## config.mk

```make
export PLATFORM = ihp-sg13g2
export DESIGN_NAME = cmd_frame_sender
export DESIGN_NICKNAME = d
export VERILOG_FILES = /design/src/rtl/cmd_frame_pkg.sv /design/src/rtl/uart_bit_timer.sv /design/src/rtl/cmd_frame_sender.sv
export SDC_FILE = /design/constraint.sdc
export NUM_CORES = 1
export LEC_CHECK = 0
export BUFFER_PORTS_ARGS = -buffer_cell sg13g2_buf_2
export CELL_PAD_IN_SITES_DETAIL_PLACEMENT = 1
export CELL_PAD_IN_SITES_GLOBAL_PLACEMENT = 2
export CORE_MARGIN = 22
export CORE_UTILIZATION = 44
export CTS_CLUSTER_SIZE = 8
export DETAILED_ROUTE_END_ITERATION = 10
export PLACE_DENSITY = 0.95
export SLEW_MARGIN = 20
export SYNTH_ARGS = -nofsm -noshare
export SYNTH_HDL_FRONTEND = slang
export SYNTH_SLANG_ARGS = --single-unit
export TNS_END_PERCENT = 30
```

## constraint.sdc

```tcl
create_clock -name UART_clk -period 2.25 [get_ports UART_clk]
set_clock_uncertainty 0.2 [all_clocks]
set_input_delay 0.45 -clock UART_clk [delete_from_list [all_inputs] [get_ports UART_clk]]
set_output_delay 0.45 -clock UART_clk [all_outputs]
set_load 0.02 [all_outputs]
```

## src/rtl/cmd_frame_pkg.sv

```systemverilog
// Shared constants for the command frame sender: packet headers, command
// encodings, per-command byte counts, FSM state encoding and prescale floor.
package cmd_frame_pkg;

    localparam logic [7:0] HDR_REG_WRITE = 8'hAA;
    localparam logic [7:0] HDR_REG_READ  = 8'hBB;
    localparam logic [7:0] HDR_ALU_OP    = 8'hCC;
    localparam logic [7:0] HDR_ALU_NOP   = 8'hDD;

    typedef enum logic [1:0] {
        CMD_REG_WRITE = 2'd0,
        CMD_REG_READ  = 2'd1,
        CMD_ALU_OP    = 2'd2,
        CMD_ALU_NOP   = 2'd3
    } cmd_type_e;

    localparam int LEN_REG_WRITE = 3;
    localparam int LEN_REG_READ  = 2;
    localparam int LEN_ALU_OP    = 4;
    localparam int LEN_ALU_NOP   = 2;

    localparam logic [5:0] MIN_PRESCALE = 6'd4;

    typedef enum logic [2:0] {
        IDLE   = 3'd0,
        START  = 3'd1,
        DATA   = 3'd2,
        PARITY = 3'd3,
        STOP   = 3'd4,
        GAP    = 3'd5
    } state_e;

    function automatic logic [7:0] header_of(input cmd_type_e t);
        case (t)
            CMD_REG_WRITE: return HDR_REG_WRITE;
            CMD_REG_READ:  return HDR_REG_READ;
            CMD_ALU_OP:    return HDR_ALU_OP;
            default:       return HDR_ALU_NOP;
        endcase
    endfunction

    // Index of the final packet byte; the byte counter compares against this.
    function automatic logic [1:0] last_index_of(input cmd_type_e t);
        case (t)
            CMD_REG_WRITE: return 2'(LEN_REG_WRITE - 1);
            CMD_REG_READ:  return 2'(LEN_REG_READ - 1);
            CMD_ALU_OP:    return 2'(LEN_ALU_OP - 1);
            default:       return 2'(LEN_ALU_NOP - 1);
        endcase
    endfunction

endpackage

```

## src/rtl/uart_bit_timer.sv

```systemverilog
// Per-bit tick generator: tick marks the last cycle of a bit period of
// `prescale` cycles, pre_tick the cycle before it.
module uart_bit_timer (
    input  logic       clk,
    input  logic       rst,
    input  logic       en,
    input  logic [5:0] prescale,
    output logic       tick,
    output logic       pre_tick
);

    logic [5:0] cnt;

    assign tick     = en && (cnt == prescale - 6'd1);
    assign pre_tick = en && (cnt == prescale - 6'd2);

    // NOTE: clocked state uses non-blocking assignments so every register
    // samples the pre-edge values; blocking here would create ordering races.
    always_ff @(posedge clk) begin
        if (rst) begin
            cnt <= '0;
        end else if (en) begin
            cnt <= tick ? '0 : cnt + 6'd1;
        end
    end

endmodule

```

## src/rtl/cmd_frame_sender.sv

```systemverilog
// Serialises a command into 2-4 UART byte frames on TX_OUT.
// Define CMD_FRAME_PARITY_EN to add a parity bit to every frame.
module cmd_frame_sender
    import cmd_frame_pkg::*;
#(
    parameter int Data_width = 8,
    parameter int Gap_bits   = 2
) (
    input  logic                  UART_clk,
    input  logic                  RST,
    input  logic                  cmd_valid,
    output logic                  cmd_ready,
    input  logic [1:0]            cmd_type,
    input  logic [Data_width-1:0] cmd_arg0,
    input  logic [Data_width-1:0] cmd_arg1,
    input  logic [Data_width-1:0] cmd_arg2,
    input  logic [5:0]            Prescale,
    input  logic                  Parity_type,
    output logic                  TX_OUT,
    output logic                  busy,
    output logic                  pkt_done
);

    // Gap_bits must be at least 1: the FSM always passes through GAP.
    localparam int BW = (Data_width > 1) ? $clog2(Data_width) : 1;
    localparam int GW = (Gap_bits > 1) ? $clog2(Gap_bits) : 1;
    localparam logic [BW-1:0] BIT_LAST = BW'(Data_width - 1);
    localparam logic [GW-1:0] GAP_LAST = GW'(Gap_bits - 1);

    state_e                state;
    logic [BW-1:0]         bit_cnt;
    logic [GW-1:0]         gap_cnt;
    logic [1:0]            byte_cnt;
    logic [1:0]            last_byte;
    logic [5:0]            presc_q;
    logic [Data_width-1:0] byte_q [4];
    logic [Data_width-1:0] shift_q;
    logic                  tick;
    logic                  pre_tick;
    logic                  accept;
    logic                  gap_last;
    logic                  byte_last;

    assign cmd_ready = !busy;
    assign accept    = cmd_valid && cmd_ready;
    assign gap_last  = (gap_cnt == GAP_LAST);
    assign byte_last = (byte_cnt == last_byte);

`ifdef CMD_FRAME_PARITY_EN
    logic par_type_q;
    logic parity_bit;
    assign parity_bit = (^byte_q[byte_cnt]) ^ par_type_q;

    always_ff @(posedge UART_clk) begin
        if (accept) par_type_q <= Parity_type;
    end
`else
    logic unused_parity_type;
    assign unused_parity_type = Parity_type;
`endif

    uart_bit_timer u_bit_timer (
        .clk      (UART_clk),
        .rst      (RST),
        .en       (busy),
        .prescale (presc_q),
        .tick     (tick),
        .pre_tick (pre_tick)
    );

    // NOTE: payload storage is only read while busy, so it carries no reset;
    // that keeps the byte array free of reset muxing.
    always_ff @(posedge UART_clk) begin
        if (accept) begin
            byte_q[0] <= Data_width'(header_of(cmd_type_e'(cmd_type)));
            byte_q[1] <= cmd_arg0;
            byte_q[2] <= cmd_arg1;
            byte_q[3] <= cmd_arg2;
            presc_q   <= (Prescale < MIN_PRESCALE) ? MIN_PRESCALE : Prescale;
            last_byte <= last_index_of(cmd_type_e'(cmd_type));
        end
        if (tick && state == START) begin
            shift_q <= byte_q[byte_cnt] >> 1;
        end else if (tick && state == DATA) begin
            shift_q <= shift_q >> 1;
        end
    end

    // Each state drives its own bit level; transitions happen on the tick
    // closing the current bit, so every bit lasts exactly presc_q cycles.
    always_ff @(posedge UART_clk) begin
        if (RST) begin
            state    <= IDLE;
            TX_OUT   <= 1'b1;
            busy     <= 1'b0;
            pkt_done <= 1'b0;
            bit_cnt  <= '0;
            gap_cnt  <= '0;
            byte_cnt <= '0;
        end else begin
            // Registered one cycle early so the pulse lands on the last gap cycle.
            pkt_done <= (state == GAP) && gap_last && byte_last && pre_tick;
            case (state)
                IDLE: begin
                    if (accept) begin
                        state    <= START;
                        TX_OUT   <= 1'b0;
                        busy     <= 1'b1;
                        byte_cnt <= '0;
                    end
                end
                START: begin
                    if (tick) begin
                        state   <= DATA;
                        TX_OUT  <= byte_q[byte_cnt][0];
                        bit_cnt <= '0;
                    end
                end
                DATA: begin
                    if (tick) begin
                        if (bit_cnt == BIT_LAST) begin
                            bit_cnt <= '0;
`ifdef CMD_FRAME_PARITY_EN
                            state   <= PARITY;
                            TX_OUT  <= parity_bit;
`else
                            state   <= STOP;
                            TX_OUT  <= 1'b1;
`endif
                        end else begin
                            bit_cnt <= bit_cnt + 1'b1;
                            TX_OUT  <= shift_q[0];
                        end
                    end
                end
`ifdef CMD_FRAME_PARITY_EN
                PARITY: begin
                    if (tick) begin
                        state  <= STOP;
                        TX_OUT <= 1'b1;
                    end
                end
`endif
                STOP: begin
                    if (tick) begin
                        state   <= GAP;
                        TX_OUT  <= 1'b1;
                        gap_cnt <= '0;
                    end
                end
                GAP: begin
                    if (tick) begin
                        if (gap_last) begin
                            gap_cnt <= '0;
                            if (byte_last) begin
                                state    <= IDLE;
                                busy     <= 1'b0;
                                byte_cnt <= '0;
                            end else begin
                                state    <= START;
                                TX_OUT   <= 1'b0;
                                byte_cnt <= byte_cnt + 2'd1;
                            end
                        end else begin
                            gap_cnt <= gap_cnt + 1'b1;
                        end
                    end
                end
                default: begin
                    state  <= IDLE;
                    TX_OUT <= 1'b1;
                    busy   <= 1'b0;
                end
            endcase
        end
    end

endmodule

```

==> results of run 1 <==
==> per-stage QoR <==
stage | cell area [um2] | util [%] | instances | hold WS [ps]
finish | 6990 | 53.7 | 427 | 83.4
global route | 6990 | 53.7 | 427 | 76.1
CTS | 6990 | 53.7 | 427 | 74.9
detailed placement | 6590 | 50.6 | 408 | 80.8
global placement | 6590 | 50.6 | 408 | 78.7
floorplan | 6290 | - | 368 | 64.1
==> final timing paths <==
check / start / end / slack, ps
hold / removal: cmd_type[1] / byte_q[0][5] / 80
setup reg to reg: u_bit_timer.cnt[3] / state[1] / 390
setup / recovery: u_bit_timer.cnt[3] / state[1] / 390
hold reg to reg: shift_q[3] / shift_q[3] / 90
==> cell usage after synthesis <==
cell,count,area (um2)
nor4_1,7,76.2
o21ai_1,17,154
a22oi_1,14,152
or4_1,4,58.1
buf_2,1,9.07
mux2_1,36,653
or3_1,2,25.4
nor2_2,1,10.9
and4_1,1,14.5
xnor2_1,8,116
nand2_1,18,131
and2_1,9,81.6
a221oi_1,2,29.0
a21oi_1,12,109
nor4_2,1,21.8
and3_1,1,12.7
buf_16,1,45.4
nand2b_1,10,90.7
inv_1,20,109
nor2_1,26,189
xor2_1,7,102
tiehi,1,7.26
a21o_1,1,12.7
mux4_1,6,229
nor3_1,7,63.5
nor3_2,2,32.7
buf_8,1,23.6
buf_1,11,79.8
dfrbpq_1,62,3040
nor2b_1,7,63.5
nand3b_1,1,12.7
nand3_1,10,90.7
==> metal layers <==
layer | wire length, um | part of all wire [%] | vias up | global-route usage, %
Metal3 | 4160 | 39 | 46 | 8.42
Metal4 | 234 | 2.2 | 0 | 0.143
Metal2 | 6390 | 59 | 1093 | 16.1
Metal1 | - | - | 1305 | -
Metal5 | 0 | 0 | - | 0
==> area by class of cell <==
cell class | count | area, um2
tie | 62 | 450
multi-input combinational | 210 | 2530
timing repair buffer | 54 | 461
sequential | 62 | 3040
inverter | 20 | 109
clock inverter | 2 | 10.9
fill | 888 | 6020
clock buffer | 17 | 392
==> power groups by stage <==
| stage | combinational, W | clock (W) | sequential [W] |
|---|---|---|---|
| 4_1_cts | 0.000557 | 0.000862 | 0.00195 |
| 3_3_place_gp | 0.000530 | 0 | 0.00195 |
| 5_1_grt | 0.000613 | 0.000901 | 0.00197 |
| 6_report | 0.000557 | 0.000847 | 0.00195 |
| 3_5_place_dp | 0.000553 | 0 | 0.00196 |
| 2_1_floorplan | 0.000442 | 0 | 0.00192 |
==> critical path: cells and delay by family, from the launching register on <==
| kind | cells | cell delay (ps) |
|---|---|---|
| mux | 3 | 580 |
| simple gates | 2 | 270 |
| buf+inv | 1 | 240 |
| flops | 1 | 230 |
| xor+xnor | 1 | 220 |
==> sequential cells by signal, indices dropped and copies added, names as in the netlist, named ones only <==
signal / count
shift_q: 7
TX_OUT: 1
state: 3
bit_cnt: 3
byte_cnt: 2
last_byte: 2
u_bit_timer.cnt: 6
busy: 1
gap_cnt: 1
pkt_done: 1
presc_q: 6
byte_q: 27
==> kinds of logic (layout without fill, tap and decap cells) <==
group	after synthesis	count (layout)	share of synthesized area [%]
multiplexers	42	42	15.1
buffers and inverters	34	93	4.57
AND/OR/NAND/NOR	107	107	16.7
other	1	62	0.124
XOR/XNOR	15	15	3.73
flip-flops	62	62	52.0
AO/OA/AOI/OAI	46	46	7.82
==> flow_metrics.py, run 1 <==
metrics = {
    "status": {
        "status": "finished, violations left",
        "failed_checks": "fanout limit",
    },
    "route": {
        "wirelength_mm": 10.8,
        "route.detailed.drc": 0,
        "viasPerCell": 5.72,
        "vias": 2444,
        "postRouteAntennaNets": 0,
        "routedWlPerCell_um": 25.2,
        "drt_pass1_iterations": 4,
        "drt_iter0_drc": 136,
    },
    "critical_path": {
        "cp-end-kind": "register",
        "cp.required_ps": 2260,
        "crit_type": "reg -> reg",
        "worstPathMaxFanout": 8,
        "startpoint_type": "register",
        "slowest_stage": "buf_1",
        "reg2reg_depth": 7,
        "critPathMaxStageDelay_ps": 240,
        "crit_chain": "xnor2_1, mux2_1, mux2_1, nor3_2, buf_1, mux2_1, nor2_1",
        "crit_top_cell": "mux2_1",
        "cp.arrival_ps": 1870,
    },
    "place": {
        "pre_cts_slack_ps": 400,
        "gp_congestion": 0.494,
        "portBuffers": 38,
        "dp_hpwl_mm": 8.40,
    },
    "global_route": {
        "grt_max_degree": 17,
        "grt_antenna_before_repair": 0,
        "overflow": 0,
        "grt_pass1_vias": 2612,
        "grt_use_total_pct": 5.92,
        "grt_pass1_wl_mm": 17.1,
    },
    "clocking": {
        "cts.clk_slew.worst_paths_ps": 30,
        "cts.sinks": 62,
        "clk_path_buf_depth": 2,
        "cts-root-buf": "buf_4",
        "cts_tree": "built",
        "cts_resized": 0,
        "ctsHoldBuffers": 0,
        "numCtsBuffers": 17,
        "insertion_delay_ps": 330,
        "cts_htree_levels": 4,
        "postCtsSetupBuffers": 0,
    },
    "pwr": {
        "pwr_density_cell_nw_per_um2": 479,
        "p_sw_w": 0.000702,
        "total_power_w": 0.00335,
        "power_frac_comb_pct": 16.6,
        "clockPowerShare_pct": 25.3,
        "internal_power_w": 0.00265,
        "ir_drop_mv": 4.46,
        "p_sw_share_pct": 20.9,
        "seqPwrFrac_pct": 58.1,
        "p_leak_nw": 365,
    },
    "synth": {
        "yosysWarnings": 1,
        "synth_seq_area_share_pct": 52.0,
        "postSynthAreaPerCell_um2": 19.0,
        "synth_area_um2": 5840,
        "synth_cells": 307,
        "synth_seq_cells": 62,
        "yosysUniqueCellTypes": 32,
    },
    "sta": {
        "tightest_slew_ps": 331,
        "max_freq_ghz": 0.538,
        "fin_ws_ps": 391,
        "final.min_clock_period_ps": 1860,
        "slew_headroom_pct": 86.8,
        "rsz0062_at_grt": "no",
        "fin_setup_tns_ps": 0,
        "drv_fanout": 1,
        "hold_viol": 0,
        "fin_crit_sh_pct": 82.6,
        "finalSetupViolCount": 0,
        "slew_violations": 0,
    },
    "job": {
        "cap_violations": 0,
    },
    "layout": {
        "drive_gt1_share_pct": 13.8,
        "fin_nets": 463,
        "area_growth_pct": 19.7,
        "insertedDiodeCount": 0,
        "mostFrequentLayoutCells": "62 x dfrbpq_1, 62 x tiehi, 38 x buf_2",
    },
    "die": {
        "die_w_um": 159,
        "rows": 30,
        "boundaryPins": 40,
        "initial_utilization_pct": 44.9,
        "dieArea_um2": 25400,
        "core_um2": 13000,
        "nWellTaps": 0,
        "die-height_um": 159,
    },
    "hold_path": {
        "hp-class": "in -> reg",
        "hold_depth": 2,
    },
}
No activity file was read; power rests on OpenSTA's default activity.
==> inputs of run 2 (changes only) <==
- CORE_UTILIZATION: 44 -> 37
- PLACE_DENSITY: 0.95 -> 0.86
- clock period: 2.25 -> 1.7 ns (I/O delays scaled with it)
==> run 2 against run 1 <==
Effect of this change:
- the flow still finishes with violations (fanout limit)
- global-route usage is essentially flat
- utilization is 4.8 points lower
- hold slack worse by 73 ps
- die area up 14%
- flip-flop and latch count stayed put
- register-to-register slack worse by 310 ps
- cell area increased by 9.4%
- highest routed layer unchanged
==> flow_metrics.py, run 2 (synthesis results as in run 1) <==
metrics = {
    "status": {
        "status": "finished, violations left",
        "failed_checks": "fanout limit",
    },
    "global_route": {
        "grt_pass1_vias": 2789,
        "grt_max_degree": 17,
        "grt_pass1_wl_mm": 19.1,
        "grt_antenna_before_repair": 0,
        "overflow": 0,
        "grt_use_total_pct": 5.95,
    },
    "sta": {
        "fin_crit_sh_pct": 95.3,
        "finalSetupViolCount": 0,
        "hold_slack_ps": 10.9,
        "final.min_clock_period_ps": 1620,
        "drv_fanout": 1,
        "hold_viol": 0,
        "tightest_slew_ps": 316,
        "slew_headroom_pct": 87.4,
        "slew_violations": 0,
        "rsz0062_at_grt": "yes",
        "fin_ws_ps": 79.2,
        "max_freq_ghz": 0.617,
    },
    "place": {
        "portBuffers": 38,
        "dp_cells": 416,
        "dp_hpwl_mm": 8.29,
        "pre_cts_slack_ps": 61.5,
        "dpl_cell_area_um2": 6670,
        "gp_congestion": 0.486,
    },
    "clocking": {
        "cts.clk_slew.worst_paths_ps": 30,
        "cts_tree": "built",
        "insertion_delay_ps": 330,
        "cts.sinks": 62,
        "numCtsBuffers": 17,
        "clk_path_buf_depth": 2,
        "cts_htree_levels": 4,
        "cts-root-buf": "buf_4",
    },
    "critical_path": {
        "cp.arrival_ps": 1630,
        "startpoint_type": "register",
        "reg2reg_depth": 8,
        "cp.required_ps": 1710,
        "crit_start": "presc_q[1]",
        "critPathCapture": "busy",
        "crit_type": "reg -> reg",
        "ff2ff_setup_slack_ps": 80,
        "timing.rr.end": "busy",
        "r2r_start": "presc_q[1]",
        "cp-end-kind": "register",
        "worstPathMaxFanout": 4,
    },
    "route": {
        "drt_pass1_iterations": 4,
        "routedWlPerCell_um": 25.5,
        "route.detailed.drc": 0,
        "vias": 2540,
        "drt_iter0_drc": 78,
        "viasPerCell": 5.43,
        "postRouteAntennaNets": 0,
        "wirelength_mm": 11.9,
    },
    "layout": {
        "final_cells": 468,
        "fillers": 1039,
        "drive_gt1_share_pct": 14.7,
        "largest_reg_flops": 27,
        "fin_nets": 504,
        "largest-register": "byte_q",
        "final_common_cell": "tiehi",
        "fin_area_um2": 7650,
        "reg_top3": "byte_q (27), shift_q (7)",
        "mostFrequentLayoutCells": "62 x tiehi, 61 x dfrbpq_1, 40 x buf_2",
        "area_growth_pct": 30.9,
        "insertedDiodeCount": 0,
    },
    "die": {
        "rows": 33,
        "dieArea_um2": 28800,
        "initial_utilization_pct": 37.4,
        "die_w_um": 170,
        "die-height_um": 170,
        "core_um2": 15600,
        "nWellTaps": 0,
        "boundaryPins": 40,
    },
    "hold_path": {
        "hp-class": "in -> reg",
    },
    "pwr": {
        "ir_drop_mv": 4.83,
        "total_power_w": 0.00454,
        "pwr_density_cell_nw_per_um2": 594,
        "p_leak_nw": 504,
    },
    "job": {
        "cap_violations": 0,
    },
}
[run 2: changes by cell type in the layout (fill, tap and decap cells not counted), sizes merged]
cell	change
dlygate4sd3	+32
buf	+9
[run 2: where the power goes]
group	internal, W	switching, W
clock	0.000711	0.000420
combinational	0.000454	0.000379
sequential	0.00241	0.000162
[run 2: how the worst min path moves through the flow]
stage                     startpoint    endpoint  slack [ps]  cells past startpoint
final                            RST  bit_cnt[0]          10                      2
after global routing             RST  bit_cnt[0]           9                      2
after CTS                        RST  bit_cnt[0]           4                      2
after detailed placement  shift_q[6]  shift_q[6]          80                      2
after global placement    shift_q[3]  shift_q[3]          80                      2
after floorplan           shift_q[3]  shift_q[3]          60                      2
[run 2: per-stage QoR]
stage	setup TNS [ps]	util (%)
final	0	48.9
after global routing	-23.3	48.9
after CTS	0	48.6
after detailed placement	0	42.7
after global placement	0	42.7
after floorplan	0	-
[run 2: area by class of cell]
| class | instances | area [um2] | area share (%) |
|---|---|---|---|
| Inverter | 20 | 109 | 1.42 |
| Clock inverter | 2 | 10.9 | 0.142 |
| Tie cell | 62 | 450 | 5.89 |
| Multi-Input combinational cell | 210 | 2550 | 33.4 |
| Timing Repair Buffer | 95 | 1090 | 14.3 |
| Sequential cell | 62 | 3040 | 39.7 |
| Clock buffer | 17 | 392 | 5.13 |
[run 2: worst max-delay path, stage by stage, from the launching register on]
cell,delay (ps)
dfrbpq_1,220
nor4_2,210
xnor2_1,130
a221oi_1,90
buf_2,110
nor3_2,150
buf_1,150
and4_1,180
o21ai_1,60
[run 2: what timing repair did]
action                     4_1_cts  5_1_grt
setup endpoints to repair        0       13
setup buffers                    0        1
resized for setup                0        7
hold buffers                    32        0
hold endpoints to repair        32        0
[run 2: metal layers]
metal | GRT usage, % | vias up | wire length [um] | share of wire (%)
Metal1 | - | 1393 | - | -
Metal2 | 16.8 | 1123 | 7490 | 63
Metal3 | 8.05 | 24 | 4380 | 37
Metal4 | 0 | 0 | 81 | 0.68
Metal5 | 0 | - | 0 | 0
